The PDK used here is ASAP7 with modified .lib files: the timing, capacitance and power values were changed, while the .lef, .gds and wire RC files are unchanged. All results below are for the modified .lib, and differ from what the original PDK gives.

$ cat src/rtl/calendar_date_counter.sv
// Calendar date counter: day/month/year with a day-of-year value that is
// recomputed over several cycles (one month per cycle) after each load.
module calendar_date_counter #(
    parameter int RESET_YEAR = 2000
) (
    input  logic        clk,
    input  logic        reset,
    input  logic        advance,
    input  logic        load,
    input  logic [5:0]  loadDay,
    input  logic [3:0]  loadMonth,
    input  logic [10:0] loadYear,
    output logic [5:0]  dayOfMonth,
    output logic [3:0]  month,
    output logic [10:0] year,
    output logic [8:0]  dayOfYear,
    output logic        leap,
    output logic        valid,
    output logic        busy,
    output logic        loadErr,
    output logic        overrun
);

    typedef enum logic {IDLE = 1'b0, CALC = 1'b1} state_t;

    state_t      r_state, w_state_nxt;
    logic [5:0]  r_day;
    logic [3:0]  r_month;
    logic [10:0] r_year;
    logic [8:0]  r_doy;
    logic [3:0]  r_idx;
    logic [8:0]  r_acc;
    logic        r_loadErr;
    logic        r_overrun;

    logic        w_leap;
    logic        w_load_ok;
    logic        w_accept;
    logic        w_calc_done;
    logic [5:0]  w_cur_len;
    logic [5:0]  w_idx_len;

    // Leap rule is divisibility by 4 only, so the low two year bits suffice.
    function automatic logic [5:0] f_len(input logic [3:0] m, input logic lp);
        case (m)
            4'd2:                   f_len = lp ? 6'd29 : 6'd28;
            4'd4, 4'd6, 4'd9, 4'd11: f_len = 6'd30;
            default:                f_len = 6'd31;
        endcase
    endfunction

    assign w_leap      = (r_year[1:0] == 2'b00);
    assign w_cur_len   = f_len(r_month, w_leap);
    assign w_idx_len   = f_len(r_idx, w_leap);
    assign w_load_ok   = (loadMonth >= 4'd1) && (loadMonth <= 4'd12) && (loadDay >= 6'd1) &&
                         (loadDay <= f_len(loadMonth, loadYear[1:0] == 2'b00));
    assign w_accept    = (r_state == IDLE) && load && w_load_ok;
    assign w_calc_done = (r_state == CALC) && (r_idx == r_month);

    always_ff @(posedge clk) begin
        if (reset) r_state <= IDLE;
        else       r_state <= w_state_nxt;
    end

    always_comb begin
        w_state_nxt = r_state;
        case (r_state)
            IDLE: if (w_accept) w_state_nxt = CALC;
            CALC: if (r_idx == r_month) w_state_nxt = IDLE;
            default: w_state_nxt = IDLE;
        endcase
    end

    always_comb begin
        busy  = (r_state == CALC);
        valid = (r_state == IDLE);
    end

    always_ff @(posedge clk) begin
        if (reset) begin
            r_day     <= 6'd1;
            r_month   <= 4'd1;
            r_year    <= 11'(RESET_YEAR);
            r_doy     <= 9'd1;
            r_idx     <= 4'd1;
            r_acc     <= 9'd0;
            r_loadErr <= 1'b0;
            r_overrun <= 1'b0;
        end else begin
            // Any load not accepted (bad date, or arriving mid-CALC) is flagged.
            r_loadErr <= load && !w_accept;
            r_overrun <= advance && ((r_state == CALC) || load);
            if (w_accept) begin
                r_day   <= loadDay;
                r_month <= loadMonth;
                r_year  <= loadYear;
                r_idx   <= 4'd1;
                r_acc   <= {3'd0, loadDay};
            end else if (r_state == CALC) begin
                if (w_calc_done) begin
                    r_doy <= r_acc;
                end else begin
                    r_acc <= r_acc + {3'd0, w_idx_len};
                    r_idx <= r_idx + 4'd1;
                end
            end else if (advance && !load) begin
                if (r_day < w_cur_len) begin
                    r_day <= r_day + 6'd1;
                    r_doy <= r_doy + 9'd1;
                end else if (r_month < 4'd12) begin
                    r_day   <= 6'd1;
                    r_month <= r_month + 4'd1;
                    r_doy   <= r_doy + 9'd1;
                end else begin
                    r_day   <= 6'd1;
                    r_month <= 4'd1;
                    r_year  <= r_year + 11'd1;
                    r_doy   <= 9'd1;
                end
            end
        end
    end

    assign dayOfMonth = r_day;
    assign month      = r_month;
    assign year       = r_year;
    assign dayOfYear  = r_doy;
    assign leap       = w_leap;
    assign loadErr    = r_loadErr;
    assign overrun    = r_overrun;

endmodule

$ cat config.mk
export PLATFORM = asap7
export DESIGN_NAME = calendar_date_counter
export DESIGN_NICKNAME = d
export VERILOG_FILES = /design/src/rtl/calendar_date_counter.sv
export SDC_FILE = /design/constraint.sdc
export NUM_CORES = 1
export LEC_CHECK = 0
export BC_NLDM_LIB_FILES = /design/modified/asap7sc7p5t_AO_RVT_FF_nldm_211120.lib /design/modified/asap7sc7p5t_INVBUF_RVT_FF_nldm_220122.lib /design/modified/asap7sc7p5t_OA_RVT_FF_nldm_211120.lib /design/modified/asap7sc7p5t_SIMPLE_RVT_FF_nldm_211120.lib /design/modified/asap7sc7p5t_SEQ_RVT_FF_nldm_220123.lib
export BUFFER_PORTS_ARGS = -buffer_cell BUFx2_ASAP7_75t_R
export CAP_MARGIN = 20
export CORE_MARGIN = 1.2
export CORE_UTILIZATION = 50
export CORNER = BC
export DETAILED_ROUTE_END_ITERATION = 10
export PLACE_DENSITY = 0.87
export SETUP_SLACK_MARGIN = 15.0
export SYNTH_ARGS = -nofsm -noshare
export SYNTH_HDL_FRONTEND = slang
export SYNTH_SLANG_ARGS = --single-unit
$ cat constraint.sdc
# times in ps, capacitances in fF
create_clock -name clk -period 180 [get_ports clk]
set_input_delay 45 -clock clk [delete_from_list [all_inputs] [get_ports clk]]
set_output_delay 45 -clock clk [all_outputs]
set_load 1 [all_outputs]
$ cat asap7_excerpts/config.mk
# From asap7/config.mk (excerpt)
# The design's config.mk overrides what is set with ?=.
export DONT_USE_CELLS          = *x1p*_ASAP7* *xp*_ASAP7*
export DONT_USE_CELLS          += SDF* ICG*
export PLACE_DENSITY ?= 0.60
export MIN_ROUTING_LAYER       ?= M2
export MIN_CLK_ROUTING_LAYER   ?= M4
export MAX_ROUTING_LAYER       ?= M7
$ cat asap7_excerpts/tech.lef
# From asap7/lef/asap7_tech_1x_201209.lef (excerpt)
LAYER M1
  TYPE ROUTING ;
  DIRECTION VERTICAL ;
  PITCH 0.036 ;
  WIDTH 0.018 ;
END M1
LAYER M2
  TYPE ROUTING ;
  DIRECTION HORIZONTAL ;
  WIDTH 0.018 ;
  PITCH 0.045 0.036 ;
END M2
LAYER M3
  TYPE ROUTING ;
  DIRECTION VERTICAL ;
  PITCH 0.036 ;
  WIDTH 0.018 ;
END M3
LAYER M4
  TYPE ROUTING ;
  DIRECTION HORIZONTAL ;
  PITCH 0.048 ;
  WIDTH 0.024 ;
END M4
LAYER M5
  TYPE ROUTING ;
  DIRECTION VERTICAL ;
  PITCH 0.048 ;
  WIDTH 0.024 ;
END M5
LAYER M6
  TYPE ROUTING ;
  DIRECTION HORIZONTAL ;
  PITCH 0.064 ;
  WIDTH 0.032 ;
END M6
LAYER M7
  TYPE ROUTING ;
  DIRECTION VERTICAL ;
  PITCH 0.064 ;
  WIDTH 0.032 ;
  TYPE ROUTING ;
  DIRECTION VERTICAL ;
END M7
# From asap7/lef/asap7sc7p5t_28_R_1x_220121a.lef (excerpt)
SITE asap7sc7p5t
  CLASS CORE ;
  SIZE 0.054 BY 0.270 ;
END asap7sc7p5t
$ cat asap7_excerpts/setRC.tcl
# From asap7/setRC.tcl (excerpt)
# Resistance in kohm and capacitance in fF, per um of wire. Final timing uses extracted values instead.
set_layer_rc -layer M2 -resistance 4.62311E-02 -capacitance 1.84542E-01
set_layer_rc -layer M3 -resistance 3.63251E-02 -capacitance 1.53955E-01
set_layer_rc -layer M4 -resistance 2.03083E-02 -capacitance 1.89434E-01
set_layer_rc -layer M5 -resistance 1.93005E-02 -capacitance 1.71593E-01
set_layer_rc -layer M6 -resistance 1.18619E-02 -capacitance 1.76146E-01
set_layer_rc -layer M7 -resistance 1.25311E-02 -capacitance 1.47030E-01
set_wire_rc -signal -resistance 3.23151E-02 -capacitance 1.73323E-01
set_wire_rc -clock -resistance 5.13971E-02 -capacitance 1.44549E-01
$ cat asap7_excerpts/modified/cells.lib
/* Modified .lib (not the original ASAP7 values) */
/* Excerpt of the modified library that the flow read. It holds, for a selection of cell families,
   the type with the most instances after synthesis (run 1). It also covers part of the worst setup
   path after synthesis (run 1). Delay tables are given for some arcs of that path, cut to the rows
   and columns near its slews and loads. Where several tables fit an arc's edges, the slowest sets
   its delay; tables that set no delay on this path are left out. The other tables are samples, cut
   to their first index points. All files have the units and conditions of the first. Everything
   else is left out. */
/* /design/modified/asap7sc7p5t_AO_RVT_FF_nldm_211120.lib (modified) */
library (asap7sc7p5t_AO_RVT_FF_nldm_211120) {
  delay_model : table_lookup;
  capacitive_load_unit (1,ff);
  leakage_power_unit : "1pW";
  time_unit : "1ps";
  voltage_unit : "1V";
  nom_voltage : 0.77;
  lu_table_template (delay_template_7x7_x1) {
    variable_1 : input_net_transition;
    variable_2 : total_output_net_capacitance;
  }
  power_lut_template (power_template_7x7_x1) {
    variable_1 : input_transition_time;
    variable_2 : total_output_net_capacitance;
  }
  cell (AO21x1_ASAP7_75t_R) {
    area : 0.08748;
    leakage_power () {
      value : 63.9718;
    }
    pin (Y) {
      direction : output;
      function : "(A1 * A2) + (B)";
      internal_power () {
        related_pin : "B";
        when : "(!A1 * !A2)";
        rise_power (power_template_7x7_x1) {
          index_1 ("5, 10");
          index_2 ("0.72, 1.44");
          values ( \
            "0.067264, 0.0704284", \
            "0.0640343, 0.0666382" \
          );
        }
      }
    }
    pin (A1) {
      direction : input;
      capacitance : 0.613808;
    }
    pin (A2) {
      direction : input;
      capacitance : 0.627831;
    }
    pin (B) {
      direction : input;
      capacitance : 0.628118;
    }
  }
  cell (AOI21x1_ASAP7_75t_R) {
    area : 0.11664;
    pin (Y) {
      direction : output;
      function : "(!A1 * !B) + (!A2 * !B)";
      timing () {
        related_pin : "B";
        timing_sense : negative_unate;
        timing_type : combinational;
        when : "(A1 * !A2)";
        cell_rise (delay_template_7x7_x1) {
          index_1 ("5, 10");
          index_2 ("0.36, 0.72, 1.44, 2.88");
          values ( \
            "5.06832, 5.83217, 7.29212, 10.1863", \
            "6.19852, 6.96433, 8.4412, 11.3182" \
          );
        }
      }
    }
    pin (A1) {
      direction : input;
      capacitance : 1.22739;
    }
    pin (A2) {
      direction : input;
      capacitance : 1.07887;
    }
    pin (B) {
      direction : input;
      capacitance : 1.2292;
    }
  }
}
/* /design/modified/asap7sc7p5t_INVBUF_RVT_FF_nldm_220122.lib (modified) */
library (asap7sc7p5t_INVBUF_RVT_FF_nldm_211120) {
  lu_table_template (delay_template_7x7_x1) {
    variable_1 : input_net_transition;
    variable_2 : total_output_net_capacitance;
  }
  cell (BUFx2_ASAP7_75t_R) {
    area : 0.0729;
    leakage_power () {
      value : 84.3692;
    }
    pin (Y) {
      direction : output;
      function : "A";
      timing () {
        related_pin : "A";
        timing_sense : positive_unate;
        timing_type : combinational;
        cell_rise (delay_template_7x7_x1) {
          index_1 ("5, 10");
          index_2 ("1.44, 2.88");
          values ( \
            "12.7047, 14.9943", \
            "14.2312, 16.5151" \
          );
        }
      }
    }
    pin (A) {
      direction : input;
      capacitance : 0.732843;
    }
  }
  cell (INVx1_ASAP7_75t_R) {
    area : 0.04374;
    leakage_power () {
      value : 43.3795;
    }
    pin (Y) {
      direction : output;
      function : "!A";
      timing () {
        related_pin : "A";
        timing_sense : negative_unate;
        timing_type : combinational;
        cell_rise (delay_template_7x7_x1) {
          index_1 ("5, 10");
          index_2 ("0.72, 1.44, 2.88");
          values ( \
            "3.03736, 4.19227, 6.45377", \
            "3.90171, 5.17572, 7.42704" \
          );
        }
      }
    }
    pin (A) {
      direction : input;
      capacitance : 0.881994;
    }
  }
}
/* /design/modified/asap7sc7p5t_OA_RVT_FF_nldm_211120.lib (modified) */
library (asap7sc7p5t_OA_RVT_FF_nldm_211120) {
  lu_table_template (delay_template_7x7_x1) {
    variable_1 : input_net_transition;
    variable_2 : total_output_net_capacitance;
  }
  power_lut_template (power_template_7x7_x1) {
    variable_1 : input_transition_time;
    variable_2 : total_output_net_capacitance;
  }
  cell (OA211x2_ASAP7_75t_R) {
    area : 0.11664;
    leakage_power () {
      value : 138.436;
    }
    pin (Y) {
      direction : output;
      function : "(A1 * B * C) + (A2 * B * C)";
      timing () {
        related_pin : "A2";
        timing_sense : positive_unate;
        timing_type : combinational;
        cell_fall (delay_template_7x7_x1) {
          index_1 ("5, 10, 20, 40");
          index_2 ("1.44, 2.88");
          values ( \
            "14.9155, 16.7896", \
            "15.7835, 17.6502", \
            "17.8332, 19.7001", \
            "21.6107, 23.4623" \
          );
        }
      }
      internal_power () {
        related_pin : "C";
        when : "(!A1 * A2 * B)";
        rise_power (power_template_7x7_x1) {
          index_1 ("5, 10, 20");
          index_2 ("1.44, 2.88, 5.76");
          values ( \
            "0.203172, 0.208483, 0.216658", \
            "0.201288, 0.206419, 0.214665", \
            "0.198949, 0.203284, 0.205813" \
          );
        }
      }
    }
    pin (A1) {
      direction : input;
      capacitance : 0.524931;
    }
    pin (A2) {
      direction : input;
      capacitance : 0.553306;
    }
    pin (B) {
      direction : input;
      capacitance : 0.423906;
    }
    pin (C) {
      direction : input;
      capacitance : 0.433843;
    }
  }
}
/* /design/modified/asap7sc7p5t_SIMPLE_RVT_FF_nldm_211120.lib (modified) */
library (asap7sc7p5t_SIMPLE_RVT_FF_nldm_250407) {
  lu_table_template (delay_template_7x7) {
    variable_1 : input_net_transition;
    variable_2 : total_output_net_capacitance;
  }
  cell (AND2x2_ASAP7_75t_R) {
    area : 0.08748;
    cell_leakage_power : 107.84;
    leakage_power () {
      value : 107.84;
    }
    pin (Y) {
      direction : output;
      function : "(A * B)";
      timing () {
        related_pin : "A";
        timing_sense : positive_unate;
        timing_type : combinational;
        cell_rise (delay_template_7x7) {
          index_1 ("5, 10");
          index_2 ("1.44, 2.88");
          values ( \
            "8.50268, 9.9586", \
            "9.07021, 10.5247" \
          );
        }
      }
    }
    pin (A) {
      direction : input;
      capacitance : 0.588148;
    }
    pin (B) {
      direction : input;
      capacitance : 0.600091;
    }
  }
  cell (FAx1_ASAP7_75t_R) {
    area : 0.20412;
    cell_leakage_power : 130.887;
    leakage_power () {
      value : 130.887;
    }
    pin (CON) {
      direction : output;
      function : "(!A * !B) + (!A * !CI) + (!B * !CI)";
      timing () {
        related_pin : "A";
        timing_sense : negative_unate;
        timing_type : combinational;
        cell_rise (delay_template_7x7) {
          index_1 ("5, 10");
          index_2 ("0.72, 1.44");
          values ( \
            "13.6247, 17.2912", \
            "14.9384, 18.6172" \
          );
        }
      }
    }
    pin (SN) {
      direction : output;
      function : "(A * B * !CI) + (A * !B * CI) + (!A * B * CI) + (!A * !B * !CI)";
    }
    pin (A) {
      direction : input;
      capacitance : 2.45194;
    }
    pin (B) {
      direction : input;
      capacitance : 2.69038;
    }
    pin (CI) {
      direction : input;
      capacitance : 1.98155;
    }
  }
  cell (NAND2x1_ASAP7_75t_R) {
    area : 0.08748;
    cell_leakage_power : 68.6414;
    leakage_power () {
      value : 68.6414;
    }
    pin (Y) {
      direction : output;
      function : "(!A) + (!B)";
      timing () {
        related_pin : "A";
        timing_sense : negative_unate;
        timing_type : combinational;
        cell_rise (delay_template_7x7) {
          index_1 ("5, 10");
          index_2 ("0.72, 1.44");
          values ( \
            "5.27336, 6.6349", \
            "6.38791, 7.75758" \
          );
        }
      }
    }
    pin (A) {
      direction : input;
      capacitance : 1.1653;
    }
    pin (B) {
      direction : input;
      capacitance : 1.16699;
    }
  }
  cell (NOR2x1_ASAP7_75t_R) {
    area : 0.08748;
    cell_leakage_power : 51.8364;
    leakage_power () {
      value : 51.8364;
    }
    pin (Y) {
      direction : output;
      function : "(!A * !B)";
      timing () {
        related_pin : "A";
        timing_sense : negative_unate;
        timing_type : combinational;
        cell_rise (delay_template_7x7) {
          index_1 ("5, 10");
          index_2 ("0.72, 1.44, 2.88");
          values ( \
            "5.90341, 7.54702, 10.7617", \
            "6.96379, 8.65986, 11.8906" \
          );
        }
      }
    }
    pin (A) {
      direction : input;
      capacitance : 1.44896;
    }
    pin (B) {
      direction : input;
      capacitance : 1.46857;
    }
  }
  cell (OR3x1_ASAP7_75t_R) {
    area : 0.08748;
    cell_leakage_power : 99.0171;
    leakage_power () {
      value : 99.0171;
    }
    pin (Y) {
      direction : output;
      function : "(A) + (B) + (C)";
    }
    pin (A) {
      direction : input;
      capacitance : 0.784434;
    }
    pin (B) {
      direction : input;
      capacitance : 0.735824;
    }
    pin (C) {
      direction : input;
      capacitance : 0.775522;
    }
  }
  cell (OR4x1_ASAP7_75t_R) {
    area : 0.10206;
    pin (Y) {
      direction : output;
      function : "(A) + (B) + (C) + (D)";
      timing () {
        related_pin : "A";
        timing_sense : positive_unate;
        timing_type : combinational;
        cell_fall (delay_template_7x7) {
          index_1 ("40, 80");
          index_2 ("2.88, 5.76");
          values ( \
            "33.887, 41.0205", \
            "40.3716, 47.6051" \
          );
        }
      }
    }
    pin (A) {
      direction : input;
      capacitance : 0.788316;
    }
    pin (B) {
      direction : input;
      capacitance : 0.736374;
    }
    pin (C) {
      direction : input;
      capacitance : 0.734801;
    }
    pin (D) {
      direction : input;
      capacitance : 0.756532;
    }
  }
  cell (OR5x1_ASAP7_75t_R) {
    area : 0.11664;
    pin (Y) {
      direction : output;
      function : "(A) + (B) + (C) + (D) + (E)";
      timing () {
        related_pin : "E";
        timing_sense : positive_unate;
        timing_type : combinational;
        cell_fall (delay_template_7x7) {
          index_1 ("20, 40");
          index_2 ("1.44, 2.88, 5.76, 11.52");
          values ( \
            "32.9015, 37.4897, 45.0385, 58.151", \
            "35.0308, 39.6238, 47.2007, 60.3202" \
          );
        }
      }
    }
    pin (A) {
      direction : input;
      capacitance : 0.680808;
    }
    pin (B) {
      direction : input;
      capacitance : 0.626974;
    }
    pin (C) {
      direction : input;
      capacitance : 0.624569;
    }
    pin (D) {
      direction : input;
      capacitance : 0.625056;
    }
    pin (E) {
      direction : input;
      capacitance : 0.673979;
    }
  }
  cell (TIELOx1_ASAP7_75t_R) {
    area : 0.04374;
    cell_leakage_power : 1.14819;
    leakage_power () {
      value : 1.14819;
    }
    pin (L) {
      direction : output;
      function : "0";
    }
  }
  cell (XOR2x2_ASAP7_75t_R) {
    area : 0.16038;
    cell_leakage_power : 230.271;
    leakage_power () {
      value : 230.271;
    }
    pin (Y) {
      direction : output;
      function : "(A * !B) + (!A * B)";
      timing () {
        related_pin : "A";
        timing_sense : non_unate;
        timing_type : combinational;
        cell_rise (delay_template_7x7) {
          index_1 ("5, 10");
          index_2 ("1.44, 2.88, 5.76");
          values ( \
            "15.2561, 16.9635, 19.87", \
            "16.2252, 17.9353, 20.8413" \
          );
        }
      }
    }
    pin (A) {
      direction : input;
      capacitance : 1.13524;
    }
    pin (B) {
      direction : input;
      capacitance : 1.23318;
    }
  }
}
/* /design/modified/asap7sc7p5t_SEQ_RVT_FF_nldm_220123.lib (modified) */
library (asap7sc7p5t_SEQ_RVT_FF_nldm_220123) {
  lu_table_template (delay_template_7x7) {
    variable_1 : input_net_transition;
    variable_2 : total_output_net_capacitance;
  }
  power_lut_template (passive_power_template_7x1) {
    variable_1 : input_transition_time;
  }
  cell (DFFHQNx1_ASAP7_75t_R) {
    area : 0.2916;
    leakage_power () {
      value : 195.907;
    }
    pin (QN) {
      direction : output;
      function : "IQN";
      timing () {
        related_pin : "CLK";
        timing_sense : non_unate;
        timing_type : rising_edge;
        cell_fall (delay_template_7x7) {
          index_1 ("5, 10, 20");
          index_2 ("5.76, 11.52");
          values ( \
            "54.4595, 70.4193", \
            "56.1103, 72.0543", \
            "59.0401, 75.0168" \
          );
        }
      }
    }
    pin (CLK) {
      direction : input;
      capacitance : 0.689053;
      internal_power () {
        when : "(!D * !QN)";
        fall_power (passive_power_template_7x1) {
          index_1 ("5, 10");
          values ( \
            "0.525555, 0.521313" \
          );
        }
      }
    }
    pin (D) {
      direction : input;
      capacitance : 0.820182;
    }
    ff (IQN,IQNN) {
      clocked_on : "CLK";
      next_state : "!D";
    }
  }
}
The following results are with the modified .lib, not the original.
# == Use of the excerpt's cells after synthesis (run 1) ==
# synth_cell_usage
cell,n,total_area_um2
INVx1,69,3.018
DFFHQNx1,45,13.122
AO21x1,35,3.062
OA211x2,34,3.966
AND2x2,25,2.187
OR3x1,20,1.750
NOR2x1,18,1.575
BUFx2,15,1.094
AOI21x1,10,1.166
NAND2x1,10,0.875
OR4x1,9,0.919
XOR2x2,6,0.962
OR5x1,3,0.350
FAx1,1,0.204
TIELOx1,1,0.044
other types (17),95,11.358
all cells,396,45.650

# == Worst setup path after synthesis (run 1), arc by arc ==
# OpenSTA, ideal clock, no wires.
# synth_path_start
kind,register to register
launch_clock_arrival_ps,0.0
# synth_path_arcs
cell,pins,edge_in_out,input_slew_ps,load_fF,cell_delay_ps
DFFHQNx1,CLK to QN,rise to fall,0.0,6.51,54.9
OR4x1,A to Y,fall to fall,45.0,3.44,36.1
OR5x1,E to Y,fall to fall,21.3,4.36,41.5
OR3x1,C to Y,fall to fall,26.6,2.90,26.8
OA211x2,A2 to Y,fall to fall,17.4,1.23,17.0
AOI21x1,B to Y,fall to rise,7.2,0.82,6.5
# synth_capture
arrival_ps,182.9
required_ps,163.6
path_slack_ps,-19.3

The following results are with the modified .lib, not the original.
==> results of run 1 <==
==> worst max-delay path by stage <==
stage	from	endpoint	slack (ps)	depth (start not counted)
2_1_floorplan	year[0]	year[10]	-12	5
3_3_place_gp	dayOfMonth[1]	year[10]	-6	7
3_5_place_dp	year[0]	year[10]	-8	5
4_1_cts	year[0]	leap	-12	3
5_1_grt	year[0]	leap	-17	3
6_report	month[2]	dayOfYear[2]	-13	7
==> stage by stage <==
step | hold slack, ps | util | worst slack, ps | TNS (ps)
after floorplan | 40.4 | - | -11.7 | -102
after global placement | 42.9 | 0.641 | -5.64 | -68.7
after detailed placement | 43.7 | 0.641 | -8.09 | -85.5
after CTS | 2.43 | 0.703 | -12.2 | -125
after global routing | 1.04 | 0.727 | -17.4 | -357
final | 2.42 | 0.727 | -13.4 | -204
==> logic make-up (layout without fill, tap and decap cells) <==
logic type      Yosys count  count (layout)  synth area share
compound gates          135             137             0.340
flops                    45              45             0.287
xor+xnor                 10              10            0.0351
buf+inv                  86             246            0.0965
fa+ha+maj                 1               1           0.00447
other cells               1               1          0.000958
simple gates            118             119             0.236
==> metal layers <==
layer	track usage	part of all wire	vias up
M7	0	0	-
M6	0.00765	0.0073	0
M5	0.0254	0.038	8
M4	0.0346	0.14	59
M3	0.217	0.49	374
M2	0.214	0.32	2392
M1	-	-	1726
==> area by class of cell <==
class	instances	area share
clock inverters	2	0.00253
tie cells	1	0.000689
multi-input cells	267	0.455
flip-flops and latches	45	0.209
clock buffers	6	0.00758
repair buffers	169	0.243
well taps	68	0.0312
inverters	69	0.0510
==> state kept, by name, indices dropped and copies added, names as in the netlist <==
register and cells:
r_acc 9, year 11, overrun 1, dayOfYear 9, r_idx 4, dayOfMonth 5, month 4, loadErr 1
busy 1
==> worst max-delay path, delay by kind of cell, from the launching register on <==
| family | cells | cell delay [ps] |
|---|---|---|
| flip-flops | 1 | 60 |
| AO/OA/AOI/OAI | 3 | 54 |
| buffers and inverters | 1 | 19 |
| AND/OR/NAND/NOR | 2 | 45 |
| XOR/XNOR | 1 | 12 |
==> cells in the final DEF (no fill, tap or decap), types with 2 or more instances in the layout <==
cell,synthesis,layout
AND2x2,25,23
AND2x4,0,2
AND3x1,14,14
AND4x1,8,7
AO211x2,2,2
AO21x1,35,33
AO21x2,0,2
AO221x1,2,2
AO32x1,16,16
AOI211x1,3,3
AOI21x1,10,10
AOI22x1,3,3
BUFx2,15,35
BUFx3,0,121
BUFx6f,2,18
DFFHQNx1,45,35
DFFHQNx2,0,10
INVx1,69,54
INVx2,0,16
NAND2x1,10,8
NAND2x2,0,3
NOR2x1,18,18
OA211x2,34,34
OA21x2,19,21
OA31x2,4,4
OAI21x1,5,5
OR2x2,9,9
OR3x1,20,19
OR4x1,9,8
OR5x1,3,3
XNOR2x2,4,4
XOR2x2,6,6
==> what timing repair did <==
item                       CTS  global route
gates cloned                 3             1
setup buffers               37            17
gates resized for setup     53            19
setup endpoints to repair   63            72
pin swaps                   37            17
==> Yosys cell counts, types with 8 or more instances <==
cell type,n
AO32x1,16
AO21x1,35
AND2x2,25
AND4x1,8
BUFx2,15
OR4x1,9
DFFHQNx1,45
NAND2x1,10
NOR2x1,18
AOI21x1,10
INVx1,69
OR3x1,20
OA21x2,19
OR2x2,9
OA211x2,34
AND3x1,14
==> where the power goes <==
group | total [uW] | leakage [uW] | switching (uW) | internal, uW
Clock | 209 | 0.000447 | 169 | 39.8
Combinational | 318 | 0.0453 | 173 | 145
Sequential | 308 | 0.00958 | 18.6 | 290
Total | 835 | 0.0553 | 361 | 475
==> results.toml, run 1 <==
[yosys]
netlist.area_leader.share = 0.287
yosysUniqueCellTypes = 32
ys_seq_area_frac = 0.287
avgSynthCellArea_um2 = 0.115
yosys-top-cells-area = "DFFHQNx1 29%, OA211x2 8.7%, AO21x1 6.7%, INVx1 6.6%, AND2x2 4.8%"
ys_ff_latch = 45
syn-cell-area_um2 = 45.7
synthCells = 396
synthArstFlopShare = 0
synth_top_area_cell = "DFFHQNx1"
synth_fp_nets = 422
yosys_warnings = 1
synth_flop_cell = "DFFHQNx1"

[place]
place.port_buffers = 58
dp_hpwl_um = 849
placed_area_um2 = 56.0
dpl.cell_count = 561
place_congestion = 0.590

[timing]
maxSlewViolCount = 0
final_hold_viol_count = 0
min_period_over_period = 1.07
worst_slew_pin_slew_ps = 97.9
setup_viol = 35
finalClockSkew_ps = 7.06
relSlewSlack = 0.694
rsz0062_at_grt = "yes"
min_period_ps = 193
fmax_ghz = 5.17
fin_ws_ps = -13.4

[finish]
design_area_um2 = 63.5
ff_latch_area_um2 = 13.3
fillerInstances = 384
drive_gt1_frac = 0.567
fin_cells = 627
num_antenna_cells = 0
multi_input_area_um2 = 28.9
areaGrowthSynthToFinish_pct = 39.0
nets = 584

[routing]
vias_per_cell = 7.27
detail-route-antenna-nets = 0
drc = 0
drtIter0Drc = 110
wl_per_cell_um = 1.96
m2_length_um = 390
first_pass_iters = 4
m4_length_um = 175
wirelength_um = 1230
via_count = 4559
wl_m3_um = 609

[setup_path]
critPathRequiredTime_ps = 227
worstReg2RegEnd = "dayOfYear[2]"
path_cells = "BUFx6f > XOR2x2 > OR4x2 > AND2x4 > AO21x2 > AO221x1 > OA211x2"
cp-start-kind = "register"
end_kind = "register"
ff2ff_setup_slack_ps = -13
crit-reg2reg-launch = "month[2]"
cp_slowest_stage_delay_ps = 60
crit_type = "reg2reg"
critPathArrivalTime_ps = 240
reg2reg_depth = 7
worst-path-max-fanout = 8
cpMaxStageDelayCell = "DFFHQNx2"

[global_routing]
grt_overflow = 0
grt_pass1_wl_um = 1910
grt_pass1_vias = 4228
track_usage = 0.102
grt_max_degree = 32

[floorplanning]
core_um2 = 87.2
die_h_um = 12.0
dieWidth_um = 12.0
rows = 34
initial_utilization = 0.523
ioPinCount = 60
dieArea_um2 = 143

[clock_network]
hold_buffers = 0
cts_max_level = 2
clk_pin_slew_ps = 39
cts_tree = "built"
cts_max_path_buffers = 2
cts_buffers = 5
clk_latency_ps = 48
cts_sinks = 45
root_buffer = "BUFx2"

[min_path]
hp-start = "load"
holdPathStages = 2
min_to = "loadErr"
min-delay-path-class = "in2reg"

[outcome]
violations = "negative setup slack"
status = "finished with violations"

[power_and_ir_drop]
max-vdd-ir-drop_uv = 4190
power.total_uw = 835
powerDensity_mw_per_mm2 = 13200
p_leak_uw = 0.0553

[flow_run]
maxCapViolCount = 0
No activity file was read; power rests on OpenSTA's default activity.
==> inputs of run 2 (changes only) <==
- CAP_MARGIN: 20 -> default
- CTS_BUF_LIST: default -> BUFx16f_ASAP7_75t_R
- PLACE_DENSITY: 0.87 -> 0.84
- clock period: 180 -> 225 ps (I/O delays scaled with it)
The following results are with the modified .lib, not the original.
==> run 2 against run 1 <==
The run now ends clean. Clock skew shrank 3.7 ps. Clock-buffer cell count shrank 1. Combinational power shrank 46%. Final area shrank 16%. Highest routed layer is now M5. Largest power group is now the clock network.
==> results.toml, run 2 (same netlist as run 1, synthesis figures left out) <==
[outcome]
status = "complete, no violations"

[setup_path]
cp-start-kind = "register"
worst-path-max-fanout = 13
cp.depth = 3
cp_slowest_stage_delay_ps = 56
path_buf_inv = 3
critPathArrivalTime_ps = 150
cpMaxStageDelayCell = "DFFHQNx2"
reg2reg_depth = 5
path_cells = "INVx1 > BUFx3 > BUFx2"
end_kind = "output port"
critPathRequiredTime_ps = 169
critical-path-top-delay-family = "buffers and inverters"
crit_type = "reg2out"
ff2ff_setup_slack_ps = 27

[timing]
relSlewSlack = 0.686
maxSlewViolCount = 0
min_period_over_period = 0.919
final_hold_viol_count = 0
rsz0062_at_grt = "no"
worst_slew_pin_slew_ps = 101
setup_tns_ps = 0
finalClockSkew_ps = 3.32
min_period_ps = 207
setup_viol = 0
fmax_ghz = 4.84

[clock_network]
clk_pin_slew_ps = 10
hold_buffers = 0
root_buffer = "BUFx16f"
cts_sinks = 45
clk_latency_ps = 35
cts_max_path_buffers = 2
cts_buffers = 5
cts_tree = "built"
cts_max_level = 2

[finish]
fillerInstances = 479
num_antenna_cells = 0
ff_latch_area_um2 = 13.1
drive_gt1_frac = 0.396
fin_util = 0.612
layout_common_cells = "70 x INVx1, 58 x BUFx2, 44 x DFFHQNx1, 35 x AO21x1, 34 x OA211x2"
nets = 482
largest_reg_flops = 11
areaGrowthSynthToFinish_pct = 16.9
final_common_cell = "INVx1"
multi_input_area_um2 = 28.1

[floorplanning]
ioPinCount = 60
dieArea_um2 = 143
rows = 34
initial_utilization = 0.523
die_h_um = 12.0
dieWidth_um = 12.0
core_um2 = 87.2

[routing]
detail-route-antenna-nets = 0
drtIter0Drc = 107
first_pass_iters = 4
wl_per_cell_um = 1.93
drc = 0
wirelength_um = 1010
vias_per_cell = 7.35
via_count = 3858

[global_routing]
grt_pass1_wl_um = 1620
grt_max_degree = 35
grt_pass1_vias = 3538
track_usage = 0.0869
grt_overflow = 0

[flow_run]
maxCapViolCount = 0

[min_path]
holdPathStages = 2
min-delay-path-class = "in2reg"

[power_and_ir_drop]
powerDensity_mw_per_mm2 = 13500
max-vdd-ir-drop_uv = 5750
p_leak_uw = 0.0415

[place]
place.port_buffers = 58
place_congestion = 0.539
dp_hpwl_um = 785
run 2: cell types whose count changed in the layout (fill, tap and decap cells not counted), sizes merged:
cell,delta
BUF,-100
INV,+1
NAND2,-1
OA21,-2
run 2: report_power, final:
group,internal [uW],leakage [uW],switching [uW]
Sequential,233,0.00916,23.2
Clock,139,0.00171,154
Combinational,73.3,0.0306,99.9
Total,445,0.0415,277
run 2: metrics by stage:
stage	area (um^2)	setup slack [ps]	power (uW)	instances	hold slack, ps
after global routing	53.4	15.6	741	525	30.2
after floorplan	45.7	25.7	395	396	41.9
after global placement	51.6	24.7	432	517	42.8
final	53.4	18.3	722	525	30.4
after CTS	53.4	17.2	721	525	30.5
after detailed placement	51.6	22.5	434	517	43.7
run 2: per-layer routing:
| layer | vias up | GRT usage | wire length [um] | share of wire |
|---|---|---|---|---|
| M1 | 1518 | - | - | - |
| M3 | 281 | 0.178 | 487 | 0.48 |
| M7 | - | 0 | 0 | 0 |
| M2 | 2034 | 0.191 | 363 | 0.36 |
| M5 | 0 | 0.0192 | 28 | 0.028 |
| M4 | 25 | 0.0332 | 134 | 0.13 |
| M6 | 0 | 0 | 0 | 0 |
run 2: repair_timing:
| item | 4_1_cts | 5_1_grt |
|---|---|---|
| gates resized for setup | 0 | 1 |
| endpoints found under the setup margin | 0 | 1 |
| setup buffers | 0 | 0 |
run 2: worst paths after layout:
| kind | start | to |
|---|---|---|
| hold reg to reg | r_acc[8] | r_acc[8] |
| setup / recovery | busy | busy |
| setup reg to reg | year[0] | year[10] |
| hold / removal | load | loadErr |
run 2: final cells by class:
| class | count | area share |
|---|---|---|
| multi-input cells | 264 | 0.526 |
| flip-flops and latches | 45 | 0.246 |
| repair buffers | 70 | 0.100 |
| inverters | 69 | 0.0565 |
| well taps | 68 | 0.0371 |
| clock buffers | 5 | 0.0300 |
| clock inverters | 3 | 0.00328 |
| tie cells | 1 | 0.000819 |
==> inputs of run 3 (changes only) <==
- CORE_UTILIZATION: 50 -> 35
- PLACE_DENSITY: 0.84 -> 0.67
The following results are with the modified .lib, not the original.
==> run 3 against run 2 <==
Worst hold slack worse by 0.99 ps. Power grew 1.3%. Sequential cell count stayed put. Critical endpoint is now year[10].
==> results.toml, run 3 (same netlist as run 1, synthesis figures left out) <==
[timing]
setup_viol = 0
min_period_ps = 202
maxSlewViolCount = 0
fmax_ghz = 4.95
rsz0062_at_grt = "no"
finalClockSkew_ps = 3.55
relSlewSlack = 0.698
hold_ws_ps = 29.4
worst_slew_pin_slew_ps = 96.7
setup_tns_ps = 0
min_period_over_period = 0.897
final_hold_viol_count = 0

[routing]
m4_length_um = 127
drc = 0
detail-route-antenna-nets = 0
vias_per_cell = 7.13
via_count = 3822
wirelength_um = 1070
wl_m3_um = 487
first_pass_iters = 4
drtIter0Drc = 91
wl_per_cell_um = 1.99
m2_length_um = 435

[min_path]
holdPathStages = 2
min-delay-path-class = "in2reg"

[finish]
nets = 479
layout_common_cells = "69 x INVx1, 58 x BUFx2, 45 x DFFHQNx1, 35 x AO21x1, 34 x OA211x2"
final_common_cell = "INVx1"
fin_util = 0.427
multi_input_area_um2 = 28.1
areaGrowthSynthToFinish_pct = 17.3
fillerInstances = 643
drive_gt1_frac = 0.392
design_area_um2 = 53.6
num_antenna_cells = 0
largest_reg_flops = 11
ff_latch_area_um2 = 13.1

[setup_path]
worst-path-max-fanout = 8
path_cells = "OR4x1 > OR5x1 > OR3x1 > OA211x2 > AOI21x1"
critPathRequiredTime_ps = 251
end_kind = "register"
cp-start-kind = "register"
crit_type = "reg2reg"
cp_slowest_stage_delay_ps = 58
reg2reg_depth = 5
cpMaxStageDelayCell = "DFFHQNx1"
critPathArrivalTime_ps = 228

[place]
place_congestion = 0.553
place.port_buffers = 58
placed_area_um2 = 51.7
dp_hpwl_um = 818

[global_routing]
m4_usage = 0.0275
grt_pass1_wl_um = 1720
grt_overflow = 0
grt_max_degree = 35
grt.m2_usage = 0.157
grt_pass1_vias = 3575
top_usage_layer = "M2"
use_m3 = 0.130
track_usage = 0.0670

[floorplanning]
dieWidth_um = 13.8
dieArea_um2 = 191
rows = 41
ioPinCount = 60
initial_utilization = 0.364
core_um2 = 126
die_h_um = 13.8

[clock_network]
cts_max_level = 2
cts_buffers = 5
clk_pin_slew_ps = 12
cts_max_path_buffers = 2
root_buffer = "BUFx16f"
cts_sinks = 45
cts_tree = "built"
clk_latency_ps = 35

[power_and_ir_drop]
power_frac_comb = 0.237
p_switching_uw = 285
intPower_uw = 446
sw_frac_of_total = 0.390
p_leak_uw = 0.0412
powerDensity_mw_per_mm2 = 13600
power_frac_seq = 0.350
max-vdd-ir-drop_uv = 4480
clkPwrFrac = 0.413

[flow_run]
maxCapViolCount = 0

[outcome]
status = "complete, no violations"
## run 3: changes by cell type in the layout (fill, tap and decap cells not counted), sizes merged
cell	previous run	this run
BUF	75	72
## run 3: final cells by class
cell class,instances,share of cell area
Timing Repair Buffer,67,0.0947
Multi-Input combinational cell,264,0.524
Tie cell,1,0.000817
Inverter,69,0.0566
Sequential cell,45,0.245
Clock inverter,3,0.00408
Tap cell,82,0.0446
Clock buffer,5,0.0299
## run 3: power by group through the flow
stage / logic [uW] / clock network [uW] / registers (uW)
6_report: 173 / 302 / 256
3_3_place_gp: 171 / 0 / 262
2_1_floorplan: 136 / 0 / 259
3_5_place_dp: 172 / 0 / 262
5_1_grt: 181 / 311 / 257
4_1_cts: 173 / 304 / 256
## run 3: path summary, 6_finish.rpt
path	start	to	slack [ps]
setup / recovery	year[1]	year[10]	23
hold / removal	load	loadErr	29
hold reg to reg	r_acc[8]	r_acc[8]	45
setup reg to reg	year[1]	year[10]	23
## run 3: timing repair
| item | in CTS | in global routing |
|---|---|---|
| setup buffers | 0 | 0 |
| gates resized for setup | 0 | 1 |
| endpoints found under the setup margin | 0 | 1 |
| hold buffers | 0 | 0 |
| endpoints found under the hold margin | 0 | 0 |
## run 3: worst max-delay path, delay by kind of cell, from the launching register on
kind | cells | cell delay (ps)
simple gates | 3 | 109
flops | 1 | 58
compound gates | 2 | 25
## run 3: through the flow
stage | std cells | setup WS, ps | total power (uW)
floorplan | 396 | 25.7 | 395
global placement | 528 | 21.9 | 433
detailed placement | 528 | 20.1 | 434
CTS | 536 | 20.5 | 733
global route | 536 | 19.6 | 750
finish | 536 | 23.1 | 731
## run 3: per-layer routing
layer	vias to the layer above	part of all wire
M7	-	0
M6	0	0
M5	0	0.019
M4	23	0.12
M3	248	0.46
M2	2039	0.41
M1	1512	-
